[src/rtl/alu_pkg.sv]
// Shared definitions for the ALU and its issue sequencer: opcodes, FSM states
// and the opcode decoder that picks how the Bin operand is formed.
package alu_pkg;

  localparam int ALU_W    = 16;
  localparam int ALU_NREG = 8;

  localparam logic [4:0] OP_ADDI    = 5'b01000;
  localparam logic [4:0] OP_SUBI    = 5'b01001;
  localparam logic [4:0] OP_XORI    = 5'b01010;
  localparam logic [4:0] OP_ANDNI   = 5'b01011;
  localparam logic [4:0] OP_ROLI    = 5'b10100;
  localparam logic [4:0] OP_SLLI    = 5'b10101;
  localparam logic [4:0] OP_RORI    = 5'b10110;
  localparam logic [4:0] OP_SRLI    = 5'b10111;
  localparam logic [4:0] OP_BTR     = 5'b11001;
  localparam logic [4:0] OP_SHIFT_R = 5'b11010;
  localparam logic [4:0] OP_ARITH_R = 5'b11011;

  typedef enum logic [1:0] {
    ST_IDLE  = 2'd0,
    ST_ISSUE = 2'd1,
    ST_WB    = 2'd2
  } state_e;

  typedef enum logic [2:0] {
    BSEL_SEXT  = 3'd0,
    BSEL_ZEXT  = 3'd1,
    BSEL_SHAMT = 3'd2,
    BSEL_RT    = 3'd3,
    BSEL_ZERO  = 3'd4
  } bsel_e;

  typedef struct packed {
    logic  legal;
    logic  r_fmt;      // Rd taken from [4:2] instead of [7:5]
    logic  use_funct;  // funct field forwarded to the ALU
    bsel_e bsel;
  } decode_t;

  function automatic decode_t decode_op(input logic [4:0] op);
    decode_t d;
    d = '{legal: 1'b1, r_fmt: 1'b0, use_funct: 1'b0, bsel: BSEL_ZERO};
    case (op)
      OP_ADDI, OP_SUBI:                   d.bsel = BSEL_SEXT;
      OP_XORI, OP_ANDNI:                  d.bsel = BSEL_ZEXT;
      OP_ROLI, OP_SLLI, OP_RORI, OP_SRLI: d.bsel = BSEL_SHAMT;
      OP_ARITH_R, OP_SHIFT_R: begin
        d.r_fmt     = 1'b1;
        d.use_funct = 1'b1;
        d.bsel      = BSEL_RT;
      end
      OP_BTR:                             d.r_fmt = 1'b1;
      default:                            d.legal = 1'b0;
    endcase
    return d;
  endfunction

endpackage

[src/rtl/alu_regfile.sv]
// NREG x DATA_W register file: two asynchronous operand read ports, one
// asynchronous debug read port and a single synchronous write port.
module alu_regfile #(
  parameter int DATA_W = 16,
  parameter int NREG   = 8,
  localparam int AW    = $clog2(NREG)
) (
  input  logic              clk,
  input  logic              rst_n,
  input  logic              we,
  input  logic [AW-1:0]     waddr,
  input  logic [DATA_W-1:0] wdata,
  input  logic [AW-1:0]     raddr_a,
  output logic [DATA_W-1:0] rdata_a,
  input  logic [AW-1:0]     raddr_b,
  output logic [DATA_W-1:0] rdata_b,
  input  logic [AW-1:0]     dbg_addr,
  output logic [DATA_W-1:0] dbg_data
);

  logic [DATA_W-1:0] regs_q [NREG];
  logic [DATA_W-1:0] regs_d [NREG];

  for (genvar gi = 0; gi < NREG; gi++) begin : g_reg
    always_comb begin
      regs_d[gi] = regs_q[gi];
      if (we && (waddr == AW'(gi))) regs_d[gi] = wdata;
    end

    always_ff @(posedge clk or negedge rst_n) begin
      if (!rst_n) regs_q[gi] <= '0;
      else        regs_q[gi] <= regs_d[gi];
    end
  end

  assign rdata_a  = regs_q[raddr_a];
  assign rdata_b  = regs_q[raddr_b];
  assign dbg_data = regs_q[dbg_addr];

endmodule

[src/rtl/alu_issue.sv]
// Single-issue sequencer in front of the ALU: accepts an instruction, reads
// operands, drives the ALU for one cycle and writes the result back to Rd.
module alu_issue
  import alu_pkg::*;
#(
  parameter int DATA_W = ALU_W,
  parameter int NREG   = ALU_NREG,
  localparam int AW    = $clog2(NREG)
) (
  input  logic              clk,
  input  logic              rst_n,
  input  logic              in_valid,
  output logic              in_ready,
  input  logic [15:0]       instr,
  output logic [4:0]        alu_opcode,
  output logic [1:0]        alu_funct,
  output logic [DATA_W-1:0] alu_ain,
  output logic [DATA_W-1:0] alu_bin,
  input  logic [DATA_W-1:0] alu_out,
  output logic              wb_valid,
  output logic [AW-1:0]     wb_reg,
  output logic [DATA_W-1:0] wb_data,
  output logic              illegal,
  input  logic [AW-1:0]     dbg_addr,
  output logic [DATA_W-1:0] dbg_data
);

  state_e            state_q, state_d;
  logic [4:0]        opcode_q, opcode_d;
  logic [1:0]        funct_q, funct_d;
  logic [DATA_W-1:0] ain_q, ain_d;
  logic [DATA_W-1:0] bin_q, bin_d;
  logic [AW-1:0]     rd_q, rd_d;
  logic [DATA_W-1:0] result_q, result_d;
  logic              illegal_q, illegal_d;

  logic              accept;
  logic              rf_we;
  decode_t           dec;
  logic [4:0]        imm5;
  logic [AW-1:0]     rs_addr, rt_addr;
  logic [DATA_W-1:0] rs_data, rt_data, bin_sel;

  assign dec     = decode_op(instr[15:11]);
  assign rs_addr = instr[8 +: AW];
  assign rt_addr = instr[5 +: AW];
  assign imm5    = instr[4:0];
  assign accept  = in_valid && in_ready;

  alu_regfile #(.DATA_W(DATA_W), .NREG(NREG)) u_regfile (
    .clk      (clk),
    .rst_n    (rst_n),
    .we       (rf_we),
    .waddr    (rd_q),
    .wdata    (result_q),
    .raddr_a  (rs_addr),
    .rdata_a  (rs_data),
    .raddr_b  (rt_addr),
    .rdata_b  (rt_data),
    .dbg_addr (dbg_addr),
    .dbg_data (dbg_data)
  );

  always_ff @(posedge clk or negedge rst_n) begin
    if (!rst_n) state_q <= ST_IDLE;
    else        state_q <= state_d;
  end

  always_comb begin
    state_d = state_q;
    case (state_q)
      ST_IDLE:  if (accept && dec.legal) state_d = ST_ISSUE;
      ST_ISSUE: state_d = ST_WB;
      ST_WB:    state_d = ST_IDLE;
      default:  state_d = ST_IDLE;
    endcase
  end

  always_comb begin
    in_ready = (state_q == ST_IDLE);
    wb_valid = (state_q == ST_WB);
    rf_we    = (state_q == ST_WB);
  end

  // Operands are captured at acceptance; the previous writeback is already in the regfile.
  always_comb begin
    case (dec.bsel)
      BSEL_SEXT:  bin_sel = {{(DATA_W-5){imm5[4]}}, imm5};
      BSEL_ZEXT:  bin_sel = {{(DATA_W-5){1'b0}}, imm5};
      BSEL_SHAMT: bin_sel = {{(DATA_W-4){1'b0}}, imm5[3:0]};
      BSEL_RT:    bin_sel = rt_data;
      default:    bin_sel = '0;
    endcase
  end

  always_comb begin
    opcode_d  = opcode_q;
    funct_d   = funct_q;
    ain_d     = ain_q;
    bin_d     = bin_q;
    rd_d      = rd_q;
    result_d  = result_q;
    illegal_d = 1'b0;
    if (accept) begin
      if (dec.legal) begin
        opcode_d = instr[15:11];
        funct_d  = dec.use_funct ? instr[1:0] : 2'b00;
        ain_d    = rs_data;
        bin_d    = bin_sel;
        rd_d     = dec.r_fmt ? instr[2 +: AW] : instr[5 +: AW];
      end else begin
        illegal_d = 1'b1;
      end
    end
    if (state_q == ST_ISSUE) result_d = alu_out;
  end

  always_ff @(posedge clk or negedge rst_n) begin
    if (!rst_n) begin
      opcode_q  <= '0;
      funct_q   <= '0;
      ain_q     <= '0;
      bin_q     <= '0;
      rd_q      <= '0;
      result_q  <= '0;
      illegal_q <= 1'b0;
    end else begin
      opcode_q  <= opcode_d;
      funct_q   <= funct_d;
      ain_q     <= ain_d;
      bin_q     <= bin_d;
      rd_q      <= rd_d;
      result_q  <= result_d;
      illegal_q <= illegal_d;
    end
  end

  assign alu_opcode = opcode_q;
  assign alu_funct  = funct_q;
  assign alu_ain    = ain_q;
  assign alu_bin    = bin_q;
  assign wb_reg     = rd_q;
  assign wb_data    = result_q;
  assign illegal    = illegal_q;

endmodule

[config.mk]
export PLATFORM = asap7
export DESIGN_NAME = alu_issue
export DESIGN_NICKNAME = d
export VERILOG_FILES = /design/src/rtl/alu_pkg.sv /design/src/rtl/alu_regfile.sv /design/src/rtl/alu_issue.sv
export SDC_FILE = /design/constraint.sdc
export NUM_CORES = 1
export LEC_CHECK = 0
export BUFFER_PORTS_ARGS = -buffer_cell BUFx4_ASAP7_75t_R
export CAP_MARGIN = 25
export CORE_MARGIN = 1
export CORE_UTILIZATION = 40
export CORNER = WC
export DETAILED_ROUTE_END_ITERATION = 12
export GPL_ROUTABILITY_DRIVEN = 0
export SETUP_SLACK_MARGIN = 15.0
export SLEW_MARGIN = 20
export SYNTH_ARGS = -nofsm -noshare
export SYNTH_HDL_FRONTEND = slang
export SYNTH_SLANG_ARGS = --single-unit
[constraint.sdc]
# times in ps, capacitances in fF
create_clock -name clk -period 410 [get_ports clk]
set_input_delay 82 -clock clk [delete_from_list [all_inputs] [get_ports clk]]
set_output_delay 82 -clock clk [all_outputs]
set_load 5 [all_outputs]
Word level (Yosys, flattened, before mapping)

Index checks and enable logic that the tools add are counted.

Output and inout bits: 77
Register bits: 189
Bits of input ports: 38

Reductions and logical operators: 20
Order comparisons: 3
Equal/unequal tests: 24
Bitwise logic cells: 3
Muxes and demuxes: 20

Operator list:

| operator                                                 | count |
|---|---|
| binary-select mux 16 bit (select 3 bit)                  | 3 |
| two-way mux 16 bit                                       | 6 |
| case mux 16 bit (4 select lines)                         | 1 |
| equality test 5 bit, second input constant               | 7 |
| equality test 5 x 4 -> 1 bit, second input constant      | 4 |
| equality test 3 x 2 -> 1 bit, second input constant      | 4 |
| equality test 3 bit, second input constant               | 4 |
| greater-or-equal comparator 4 bit, second input constant | 3 |
| NOT 3 -> 4 bit                                           | 3 |
| case mux 3 bit (4 select lines)                          | 1 |
| OR reduction 11 bit                                      | 1 |
| logical AND 1 bit                                        | 10 |
| equality test 3 x 1 -> 1 bit, second input constant      | 2 |
| zero test 3 bit                                          | 2 |
| OR reduction 2 bit                                       | 3 |
| two-way mux 1 bit                                        | 5 |
| two-way mux 2 bit                                        | 2 |
| case mux 2 bit (2 select lines)                          | 1 |
| OR reduction 4 bit                                       | 1 |
| two-way mux 3 bit                                        | 1 |
| OR reduction 3 bit                                       | 1 |
| equality test 2 x 1 -> 1 bit, second input constant      | 1 |
| equality test 2 bit, second input constant               | 1 |
| zero test 2 bit                                          | 1 |
| 2 further kinds                                          | 2 |

Longest topological paths before layout

Gate-level depths: netlist of run 1.

Depth after elaboration: 6
Gate-level depth with buffers: 8

Modules after synthesis

A second synthesis of run 1 with hierarchy kept.

Cells, all modules: 1313
Area total of the unflattened synthesis: 173.764 µm²

By module, submodules not included:

| module      | area each (µm²) | instances | cells each |
|---|---|---|---|
| alu_regfile | 132.080         | 1         | 1019 |
| alu_issue   | 41.684          | 1         | 294 |

Least setup slack after synthesis of run 1

Ideal clock, no wire load.

Kind: in2out
Start point: in dbg_addr[1]
End point: out dbg_data[10]
Cell stages on the path: 6
Data arrival time: 350.0 ps
Required time: 328.0 ps
Slack: -22.0 ps
Path buffers: 3
Cells stage by stage: BUFx2 > BUFx2 > BUFx2 > OA21x2 > AO21x1 > OA21x2

Cells in the longest elaborated chain, start to end: 4

Ends and longest elaborated chain:

| item                                                  | line              | text |
|---|---|---|
| start, declared                                       | alu_issue.sv:24   | `input logic [AW-1:0] dbg_addr,` |
| NOT 3 -> 4 bit (not written as such)                  | alu_regfile.sv:38 | `assign dbg_data = regs_q[dbg_addr];` |
| binary-select mux 16 bit (select 3 bit)               | alu_regfile.sv:38 |  |
| two-way mux 16 bit (not written as such) (2 in a row) | alu_regfile.sv:38 |  |
| end, declared                                         | alu_issue.sv:25   | `output logic [DATA_W-1:0] dbg_data` |

Every way passes these cells. The select of a mux whose other input is x is not followed.

Worst setup path in the final report of run 1

Start point: reg u_regfile.regs_q[76] (netlist name)
End point: out dbg_data[12]

Cells in the longest elaborated chain, start to end: 3

Ends and longest elaborated chain:

| item                                                  | line              | text |
|---|---|---|
| start, declared                                       | alu_regfile.sv:21 | `logic [DATA_W-1:0] regs_q [NREG];` |
| start signal, assigned by index                       | alu_regfile.sv:32 | `else regs_q[gi] <= regs_d[gi];` |
| binary-select mux 16 bit (select 3 bit)               | alu_regfile.sv:38 |  |
| two-way mux 16 bit (not written as such) (2 in a row) | alu_regfile.sv:38 |  |

Every way passes these cells. The select of a mux whose other input is x is not followed.

==> results of run 1 <==
==> cells by family after synthesis <==
| family | synth area share [%] |
|---|---|
| other | 0.0249 |
| DFF | 40.7 |
| buffers and inverters | 8.93 |
| AOI/OAI and AO/OA | 27.5 |
| and+or+nand+nor | 22.8 |
==> timing repair <==
item / CTS / global route
endpoints found under the setup margin: 127 / 219
pin swaps: 67 / 37
setup buffers: 74 / 50
hold endpoints to repair: 54 / 0
hold buffers: 18 / 0
gates cloned: 11 / 15
==> through the flow <==
step           util, %  setup TNS [ps]  hold slack, ps
2_1_floorplan        -               0            53.8
3_3_place_gp      47.8           -1270            83.0
3_5_place_dp      47.8           -1339            83.9
4_1_cts           52.0           -2697            1.87
5_1_grt           55.5           -4966           0.746
6_report          55.5           -3718            7.13
==> routing by layer <==
layer	routed length, um	GRT usage [%]
M7	0	0
M6	0	0
M5	126	2.37
M4	726	3.50
M3	2720	23.8
M2	2080	29.9
==> report_power, final <==
group          internal, mW  switching, mW
clock network         0.190          0.167
registers             0.645          0.121
logic                 0.650          0.593
==> worst max path at each step <==
stage	from	end	slack, ps
after floorplan	wb_reg[2]$_DFFE_PN0P_	u_regfile.regs_q[123]$_DFFE_PN0P_	13
after global placement	dbg_addr[1]	dbg_data[13]	-69
after detailed placement	dbg_addr[1]	dbg_data[15]	-68
after CTS	u_regfile.regs_q[76]$_DFFE_PN0P_	dbg_data[12]	-116
after global routing	u_regfile.regs_q[76]$_DFFE_PN0P_	dbg_data[12]	-118
final	u_regfile.regs_q[76]$_DFFE_PN0P_	dbg_data[12]	-100
==> cell usage after synthesis (4+ instances only) <==
library cell	count
BUFx3	6
AO221x1	11
NOR2x1	33
DFFASRHQNx1	189
OR3x1	62
AOI22x1	13
INVx1	153
AND3x1	30
AND2x2	40
AOI21x1	4
OA21x2	162
OR2x2	4
AO21x1	103
OA211x2	148
BUFx2	110
NAND2x1	286
==> final cells by class <==
type / instances / area share (%)
well taps: 154 / 1.86
repair buffers: 451 / 19.9
flip-flops and latches: 189 / 29.7
multi-input cells: 908 / 39.8
clock buffers: 23 / 1.88
inverters: 154 / 3.06
tie cells: 189 / 3.43
clock inverters: 9 / 0.363
==> worst register-to-register path: cells and delay by family (launching register included) <==
kind            cells  stage delay (ps)
compound gates      1               33
flops               1              121
simple gates        3              149
buf+inv             3              129
==> qor.csv, run 1 <==
stage,metric,value,unit
outcome,status,finished with violations,
outcome,failing checks,negative setup slack,
finish,"most common cell after layout, fill and taps aside",BUFx2,
finish,Final Instance Area,241,um^2
setup_path,Crit. End Element,output pin,
setup_path,Worst Path Buf+Inv,1,
floorplan,die area,527,um^2
power_and_ir_drop,Design Power,2.37,mW
sta,min Tclk post-route,510,ps
power_and_ir_drop,LEAKAGE,2860,nW
logic_synthesis,Synth top area share,40.7,%
finish,total inserted antenna cells,0,
sta,max-slew violations,0,
finish,final cell count without fillers,2077,
sta,Max Fclk,1960,MHz
setup_path,Startpoint Class,flop,
setup_path,slowest cell on the critical path,DFFASRHQNx1,
detailed_routing,via/cell ratio,7.45,
setup_path,Worst path depth,5,
floorplan,Die H,23.0,um
finish,fraction of layout instances using a drive strength above 1,52.0,%
setup_path,Setup CP Type,reg2out,
logic_synthesis,top post-synthesis cells by area,"DFFASRHQNx1, NAND2x1, OA211x2",
setup_path,worst endpoint required time,328,ps
logic_synthesis,"Cell Area, Synth",176,um^2
setup_path,Crit path arrival time,428,ps
global_routing,largest net degree at the start of global routing,48,
place,Placed Cells,1882,
sta,setup slack after layout,-99.9,ps
cts,Clock Sinks,189,
global_routing,vias in the first global route,12593,
logic_synthesis,ys flop type,DFFASRHQNx1,
finish,FF+latch area,71.6,um^2
power_and_ir_drop,pwr/cell area,9820,mW/mm^2
floorplan,# IOs,115,
floorplan,die extent in x,23.0,um
finish,largest register by flop count,u_regfile.regs_q,
logic_synthesis,#FFs+latches synth,189,
logic_synthesis,ys async rst share,100,%
cts,CTS tree,built,
detailed_routing,# DRC,0,
sta,slew of the pin with the lowest slew margin,157,ps
finish,max reg flops,128,
logic_synthesis,Yosys warnings,1,
cts,"Clk pin slew, worst setup/hold paths",27,ps
setup_path,RR Startpoint,state_q[1]$_DFFE_PN0P_,
detailed_routing,drt first pass iters,4,
place,Area after DPL,208,um^2
floorplan,Core Region,434,um^2
setup_path,Worst Reg-to-Reg Cells,7,
detailed_routing,post-DR wirelength/cell,2.72,um
cts,H-tree depth,4,
hold_path,worst hold path class,in2async,
setup_path,crit-path cells,NAND2x1 > OA211x2 > AO21x1 > OA21x2 > BUFx6f,
sta,"Period Utilization, post-route",124,%
global_routing,total global routing overflow,0,
sta,Final Hold Fails,0,
logic_synthesis,leading area contributor after synthesis,DFFASRHQNx1,
sta,final setup vio count,123,
logic_synthesis,post-synth cell types,27,
detailed_routing,routed vias,15477,
finish,nets@finish,1948,
floorplan,Site Rows,77,
sta,slew margin rel.,50.9,%
place,input/output buffers,114,
power_and_ir_drop,VDD IR max,3680,uV
setup_path,reg2reg setup slack,-55,ps
global_routing,global-route wire length before repair,7.78,mm
logic_synthesis,post-synthesis sequential area ratio,40.7,%
place,Detailed Place HPWL,3.78,mm
finish,Fillers,2350,
finish,multi-input logic area,95.9,um^2
cts,CTS Root Buffer Type,BUFx4,
flow_run,max-cap violations,0,
cts,CTS buffer count,17,
cts,latest clock arrival within the worst-skew pair,134,ps
finish,area grow syn2layout,37.1,%
setup_path,Critical Path Max Stage Delay,111,ps
logic_synthesis,cells after synthesis,1370,
finish,"commonest cells after routing, fill and taps aside","BUFx2, NAND2x1, DFFASRHQNx1, TIEHIx1, OA21x2",
detailed_routing,Total Routed Length,5.65,mm
global_routing,GRT Total Usage,12.2,%
setup_path,worst reg2reg path endpoint,u_regfile.regs_q[85]$_DFFE_PN0P_,
setup_path,"delay-heaviest family, CP",compound AO/OA/AOI/OAI gates,
detailed_routing,Routed Antenna Nets,0,
detailed_routing,DRC marker count from the first detailed-route iteration,413,
logic_synthesis,syn_area_per_cell,0.128,um^2
floorplan,starting density of the core,40.5,%
sta,Layout Skew,8.90,ps
cts,clock buffer depth,2,
sta,RSZ-0062 raised after global routing,true,
setup_path,crit-path max FO,4,
place,dpl ws,-68.0,ps
No activity file was read; power rests on OpenSTA's default activity.
==> inputs of run 2 (changes only) <==
--- a/config.mk
+++ b/config.mk
@@ -10,6 +10,7 @@
 export CORE_MARGIN = 1
 export CORE_UTILIZATION = 40
 export CORNER = WC
+export CTS_BUF_LIST = BUFx4_ASAP7_75t_R
 export DETAILED_ROUTE_END_ITERATION = 12
 export GPL_ROUTABILITY_DRIVEN = 0
 export SETUP_SLACK_MARGIN = 15.0
==> run 2 against run 1 <==
- the flow still finishes with violations (negative setup slack)
- cell count shrank 0.34%
- first-iteration DRC count grew 19%
- critical path depth is the same
- clock skew grew 2.0 ps
- worst hold slack gained 3.2 ps
- total power shrank 6.1%
- register-to-register slack gained 16 ps
- global-route usage shrank 0.081 points
- routed wire length shrank 0.76%
- setup slack gained 0.24 ps
- critical endpoint is now dbg_data[13]
==> qor.csv, run 2 (synthesis results as in run 1) <==
stage,metric,value,unit,change
finish,"commonest cells after routing, fill and taps aside","BUFx2, NAND2x1, DFFASRHQNx1, TIEHIx1, OA21x2",,
setup_path,worst reg2reg path endpoint,u_regfile.regs_q[122]$_DFFE_PN0P_,,
cts,"Clk pin slew, worst setup/hold paths",45,ps,+18 ps
sta,Max Fclk,1960,MHz,about the same
floorplan,Site Rows,77,,unchanged
detailed_routing,M4 WL,699,um,-3.7%
cts,latest clock arrival within the worst-skew pair,126,ps,-9 ps
finish,largest register by flop count,u_regfile.regs_q,,
floorplan,# IOs,115,,unchanged
global_routing,total global routing overflow,0,,unchanged
place,dpl ws,-68.0,ps,unchanged
finish,area grow syn2layout,35.0,%,
finish,fraction of layout instances using a drive strength above 1,50.8,%,-1.2 points
cts,Clock Sinks,189,,unchanged
setup_path,Crit. End Element,output pin,,
global_routing,largest net degree at the start of global routing,48,,unchanged
sta,slew of the pin with the lowest slew margin,156,ps,-0.854 ps
power_and_ir_drop,LEAKAGE,2790,nW,-2.5%
hold_path,worst hold path class,in2async,,
detailed_routing,Routed Antenna Nets,0,,unchanged
finish,final core utilization,54.6,%,-0.86 points
detailed_routing,wire length on M3,2.72,mm,unchanged
finish,total inserted antenna cells,0,,unchanged
setup_path,RR Startpoint,state_q[1]$_DFFE_PN0P_,,
cts,clock buffer depth,2,,unchanged
sta,slew margin rel.,51.1,%,+0.27 points
detailed_routing,routed vias,15555,,+0.50%
global_routing,vias in the first global route,12583,,-0.079%
setup_path,Setup CP Type,reg2out,,
global_routing,GRT Total Usage,12.1,%,-0.081 points
floorplan,starting density of the core,40.5,%,unchanged
finish,nets@finish,1941,,-0.36%
setup_path,slowest cell on the critical path,DFFASRHQNx1,,
setup_path,worst endpoint required time,328,ps,about the same
cts,H-tree depth,4,,unchanged
floorplan,die extent in x,23.0,um,unchanged
sta,final setup vio count,131,,+6.5%
detailed_routing,wl on M2,2.08,mm,about the same
sta,min Tclk post-route,510,ps,-0.238 ps
detailed_routing,post-DR wirelength/cell,2.71,um,-0.43%
setup_path,Critical Path Max Stage Delay,114,ps,+3 ps
power_and_ir_drop,pwr/cell area,9370,mW/mm^2,-4.6%
outcome,status,finished with violations,,
place,Detailed Place HPWL,3.78,mm,unchanged
setup_path,Worst Reg-to-Reg Cells,6,,-1
detailed_routing,DRC marker count from the first detailed-route iteration,490,,+19%
finish,"most common cell after layout, fill and taps aside",BUFx2,,
finish,Final Instance Area,237,um^2,-1.5%
power_and_ir_drop,VDD IR max,3070,uV,-17%
setup_path,Crit path arrival time,428,ps,about the same
global_routing,global-route wire length before repair,7.74,mm,-0.46%
sta,setup slack after layout,-99.7,ps,+0.238 ps
flow_run,max-cap violations,0,,unchanged
setup_path,reg2reg setup slack,-39,ps,+16 ps
place,input/output buffers,114,,unchanged
detailed_routing,via/cell ratio,7.51,,+0.84%
cts,CTS tree,built,,
sta,RSZ-0062 raised after global routing,true,,
cts,CTS Root Buffer Type,BUFx4,,
sta,"Period Utilization, post-route",124,%,about the same
floorplan,die area,527,um^2,unchanged
setup_path,crit-path cells,NAND2x1 > OA211x2 > AO21x1 > OA21x2 > BUFx6f,,
place,Area after DPL,208,um^2,unchanged
finish,max reg flops,128,,unchanged
detailed_routing,Total Routed Length,5.61,mm,-0.76%
detailed_routing,# DRC,0,,unchanged
power_and_ir_drop,Design Power,2.23,mW,-6.1%
sta,Layout Skew,11.0,ps,+2.05 ps
outcome,failing checks,negative setup slack,,
cts,CTS buffer count,17,,unchanged
sta,max-slew violations,0,,unchanged
sta,Final Hold Fails,0,,unchanged
floorplan,Die H,23.0,um,unchanged
setup_path,crit-path max FO,2,,-2
setup_path,Startpoint Class,flop,,
floorplan,Core Region,434,um^2,unchanged
detailed_routing,drt first pass iters,4,,unchanged
==> run 2: changes by cell type in the layout (fill, tap and decap cells not counted), moves of 4 or more <==
cell     previous run  this run
BUFx4              72        93
BUFx10             20         0
NAND2x1           189       204
NAND2x2            97        82
INVx1             110       115
BUFx4f             10         6
BUFx6f            100        96
==> run 2: layout make-up <==
cell class	count	area (um^2)
fill	2390	197
tie	189	8.27
timing repair buffer	444	47.5
multi-input combinational	908	95.2
inverter	154	7.30
sequential	189	71.6
tap	154	4.49
clock buffer	17	1.74
clock inverter	15	1.22
==> run 2: worst max-delay path: cells and delay by family, from the launching register on <==
family                 cells  cell delay, ps
flip-flops                 1             114
buffers and inverters      1              34
AND/OR/NAND/NOR            1              20
AO/OA/AOI/OAI              3             134
==> run 2: metal layers <==
metal / GRT usage (%) / share of wire, % / up-vias
M5: 2.28 / 1.9 / 2
M6: 0 / 0 / 0
M1: - / - / 5469
M4: 3.36 / 12 / 113
M2: 29.9 / 37 / 8755
M3: 23.7 / 48 / 1216
M7: 0 / 0 / -
==> run 2: worst max-delay path by stage <==
stage,start,end,depth (start not counted)
after floorplan,wb_reg[2]$_DFFE_PN0P_,u_regfile.regs_q[123]$_DFFE_PN0P_,6
after global placement,dbg_addr[1],dbg_data[13],6
after detailed placement,dbg_addr[1],dbg_data[15],6
after CTS,u_regfile.regs_q[76]$_DFFE_PN0P_,dbg_data[12],5
after global routing,u_regfile.regs_q[76]$_DFFE_PN0P_,dbg_data[12],5
final,u_regfile.regs_q[77]$_DFFE_PN0P_,dbg_data[13],5
==> run 2: power by group <==
part | switching, mW | internal [mW] | total (mW)
clock | 0.159 | 0.0723 | 0.232
combinational | 0.586 | 0.643 | 1.23
sequential | 0.121 | 0.641 | 0.762
==> run 2: timing repair <==
item	4_1_cts	5_1_grt
gates cloned	10	13
hold buffers	18	0
setup endpoints to repair	130	221
setup buffers	74	45
pin swaps	63	39
hold endpoints to repair	54	0
==> run 2: per-stage QoR <==
stage / hold WS, ps / cells / TNS [ps]
after floorplan: 53.8 / 1558 / 0
after global placement: 83.0 / 1882 / -1270
after detailed placement: 83.9 / 1882 / -1339
after CTS: 8.02 / 2016 / -2095
after global routing: 2.26 / 2070 / -4788
final: 10.3 / 2070 / -3117
==> inputs of run 3 (changes only) <==
--- a/config.mk
+++ b/config.mk
@@ -7,6 +7,7 @@
 export LEC_CHECK = 0
 export BUFFER_PORTS_ARGS = -buffer_cell BUFx4_ASAP7_75t_R
 export CAP_MARGIN = 25
+export CORE_ASPECT_RATIO = 0.75
 export CORE_MARGIN = 1
 export CORE_UTILIZATION = 40
 export CORNER = WC
==> run 3 against run 2 <==
- the run still ends with negative setup slack unresolved
- core utilization is 0.64 points lower
- global-route usage is 0.67 points higher
- cell count down 1.3%
- setup slack gained 4.7 ps
- largest cell class unchanged
==> qor.csv, run 3 (synthesis results as in run 1) <==
stage,metric,value,unit,change
global_routing,total global routing overflow,0,,unchanged
detailed_routing,# DRC,0,,unchanged
sta,min Tclk post-route,505,ps,-4.69 ps
cts,H-tree depth,4,,unchanged
power_and_ir_drop,power share of the clock group,10.2,%,-0.2 points
detailed_routing,via/cell ratio,7.74,,+3.0%
detailed_routing,Routed Antenna Nets,0,,unchanged
outcome,status,finished with violations,,
detailed_routing,DRC marker count from the first detailed-route iteration,394,,-20%
power_and_ir_drop,Switching Share,38.4,%,-0.50 points
place,dpl ws,-61.8,ps,+6.16 ps
global_routing,GRT Total Usage,12.8,%,+0.67 points
setup_path,crit-path max FO,3,,+1
setup_path,reg2reg setup slack,-18,ps,+21 ps
detailed_routing,drt first pass iters,4,,unchanged
floorplan,Die H,20.2,um,-12%
detailed_routing,routed vias,15816,,+1.7%
outcome,failing checks,negative setup slack,,
sta,slew of the pin with the lowest slew margin,197,ps,+40.7 ps
finish,fraction of layout instances using a drive strength above 1,50.6,%,-0.18 points
place,input/output buffers,114,,unchanged
floorplan,die extent in x,26.2,um,+14%
power_and_ir_drop,pwr/cell area,9580,mW/mm^2,+2.2%
finish,nets@finish,1937,,-0.21%
sta,Layout Skew,11.2,ps,+0.267 ps
setup_path,RR Startpoint,state_q[1]$_DFFE_PN0P_,,
floorplan,# IOs,115,,unchanged
finish,"most common cell after layout, fill and taps aside",BUFx2,,
setup_path,Setup CP Type,reg2out,,
setup_path,Crit path arrival time,423,ps,-5 ps
sta,Max Fclk,1980,MHz,+0.93%
sta,"Period Utilization, post-route",123,%,-1.1 points
setup_path,worst reg2reg path endpoint,u_regfile.regs_q[121]$_DFFE_PN0P_,,
cts,latest clock arrival within the worst-skew pair,125,ps,about the same
global_routing,largest net degree at the start of global routing,45,,-6.3%
hold_path,worst hold path class,in2reg,,
power_and_ir_drop,VDD IR max,2970,uV,-3.5%
power_and_ir_drop,Sw Pwr,0.855,mW,-1.3%
power_and_ir_drop,LEAKAGE,2570,nW,-7.7%
setup_path,Crit. Startpoint,u_regfile.regs_q[112]$_DFFE_PN0P_,,
cts,CTS tree,built,,
sta,final setup vio count,60,,-54%
finish,max reg flops,128,,unchanged
global_routing,global-route wire length before repair,8.05,mm,+4.0%
detailed_routing,post-DR wirelength/cell,2.80,um,+3.5%
setup_path,slowest cell on the critical path,DFFASRHQNx1,,
sta,setup slack after layout,-95.0,ps,+4.69 ps
cts,clock buffer depth,2,,unchanged
sta,Setup TNS Final,-1607,ps,+1511 ps
cts,"Clk pin slew, worst setup/hold paths",47,ps,about the same
cts,CTS buffer count,17,,unchanged
finish,final cell count without fillers,2043,,-1.3%
setup_path,Critical Path Max Stage Delay,109,ps,-5 ps
place,Placed Cells,1864,,-0.96%
cts,CTS Root Buffer Type,BUFx4,,
sta,Final Hold Fails,0,,unchanged
floorplan,die area,528,um^2,+0.16%
floorplan,Core Region,430,um^2,-1.0%
setup_path,worst endpoint required time,328,ps,about the same
setup_path,end of the critical path,dbg_data[0],,
flow_run,max-cap violations,0,,unchanged
setup_path,crit-path cells,INVx2 > OA211x2 > OR3x1 > OA21x2 > BUFx6f,,
finish,"commonest cells after routing, fill and taps aside","BUFx2, NAND2x1, DFFASRHQNx1, TIEHIx1, OA21x2",,
power_and_ir_drop,Power Internal,1.37,mW,+0.78%
power_and_ir_drop,combinational share of power,55.8,%,+0.5 points
setup_path,Startpoint Class,flop,,
power_and_ir_drop,sequential power share,34.0,%,-0.3 points
sta,slew margin rel.,38.4,%,-13 points
sta,worst hold margin,14.0,ps,+3.71 ps
finish,total inserted antenna cells,0,,unchanged
finish,area grow syn2layout,32.1,%,
sta,RSZ-0062 raised after global routing,true,,
finish,largest register by flop count,u_regfile.regs_q,,
place,Detailed Place HPWL,3.82,mm,+1.0%
floorplan,starting density of the core,40.9,%,+0.41 points
sta,max-slew violations,0,,unchanged
global_routing,vias in the first global route,13111,,+4.2%
floorplan,Site Rows,66,,-14%
cts,Clock Sinks,189,,unchanged
setup_path,Crit. End Element,output pin,,
detailed_routing,Total Routed Length,5.73,mm,+2.1%
setup_path,Worst Reg-to-Reg Cells,6,,unchanged
-- run 3: cell count changes in the layout (fill, tap and decap cells not counted), moves of 4 or more --
| cell | previous run | this run |
|---|---|---|
| INVx1 | 115 | 106 |
| AND3x4 | 14 | 10 |
| BUFx3 | 21 | 25 |
| BUFx2 | 214 | 235 |
| NAND2x1 | 204 | 210 |
| AND3x1 | 15 | 19 |
| INVx6 | 4 | 0 |
| INVx2 | 45 | 54 |
| BUFx4f | 6 | 16 |
| NAND2x2 | 82 | 76 |
| BUFx6f | 96 | 66 |
| BUFx12f | 27 | 17 |
-- run 3: critical path, delay by kind of cell, from the launching register on --
| kind | cells | cell delay [ps] |
|---|---|---|
| flip-flops | 1 | 109 |
| AO/OA/AOI/OAI | 2 | 84 |
| buffers and inverters | 2 | 58 |
| AND/OR/NAND/NOR | 1 | 46 |
-- run 3: per-stage QoR --
step                total power, mW  cell area, um^2  utilization [%]
floorplan                      1.54              185                -
global placement               1.80              207             48.0
detailed placement             1.81              207             48.0
CTS                            2.15              224             52.1
global route                   2.29              232             54.0
finish                         2.22              232             54.0
-- run 3: routing by layer --
metal  part of all wire, %  vias to the layer above  GRT usage, %  wire, um
M7                       0                        -             0         0
M6                       0                        0             0         0
M5                     2.8                        0          2.40       158
M4                      14                      142          4.16       824
M3                      48                     1352          25.0      2770
M2                      35                     8862          30.9      1980
M1                       -                     5460             -         -
-- run 3: what timing repair did --
item                                    4_1_cts  5_1_grt
setup buffers                                84       35
pin swaps                                    71       35
gates resized for setup                     178      129
cloned                                       10        4
endpoints found under the setup margin      120      143
endpoints found under the hold margin        42        0
hold buffers                                 18        0
-- run 3: cell type report --
type / count / area [um^2]
clock buffer: 18 / 1.84
clock inverter: 13 / 1.15
fill: 2339 / 198
inverter: 154 / 7.45
multi-input combinational: 908 / 94.3
sequential: 189 / 71.6
tap: 132 / 3.85
tie: 189 / 8.27
timing repair buffer: 440 / 43.8
-- run 3: how the worst min path moves through the flow --
| stage | startpoint | end | cells past startpoint | slack, ps |
|---|---|---|---|---|
| final | instr[1] | alu_funct[1]$_DFFE_PN0P_ | 3 | 14 |
| after floorplan | rst_n | alu_ain[0]$_DFFE_PN0P_ | 0 | 54 |
| after global routing | instr[1] | alu_funct[1]$_DFFE_PN0P_ | 3 | 4 |
| after CTS | instr[1] | alu_funct[1]$_DFFE_PN0P_ | 3 | 11 |
| after global placement | alu_bin[11]$_DFFE_PN0P_ | alu_bin[11]$_DFFE_PN0P_ | 1 | 83 |
| after detailed placement | alu_bin[11]$_DFFE_PN0P_ | alu_bin[11]$_DFFE_PN0P_ | 1 | 83 |
-- run 3: power by group through the flow --
stage | clock network [mW] | registers [mW] | logic, mW
6_report | 0.227 | 0.757 | 1.24
5_1_grt | 0.239 | 0.767 | 1.29
4_1_cts | 0.226 | 0.753 | 1.17
3_5_place_dp | 0 | 0.778 | 1.03
3_3_place_gp | 0 | 0.777 | 1.02
2_1_floorplan | 0 | 0.794 | 0.742
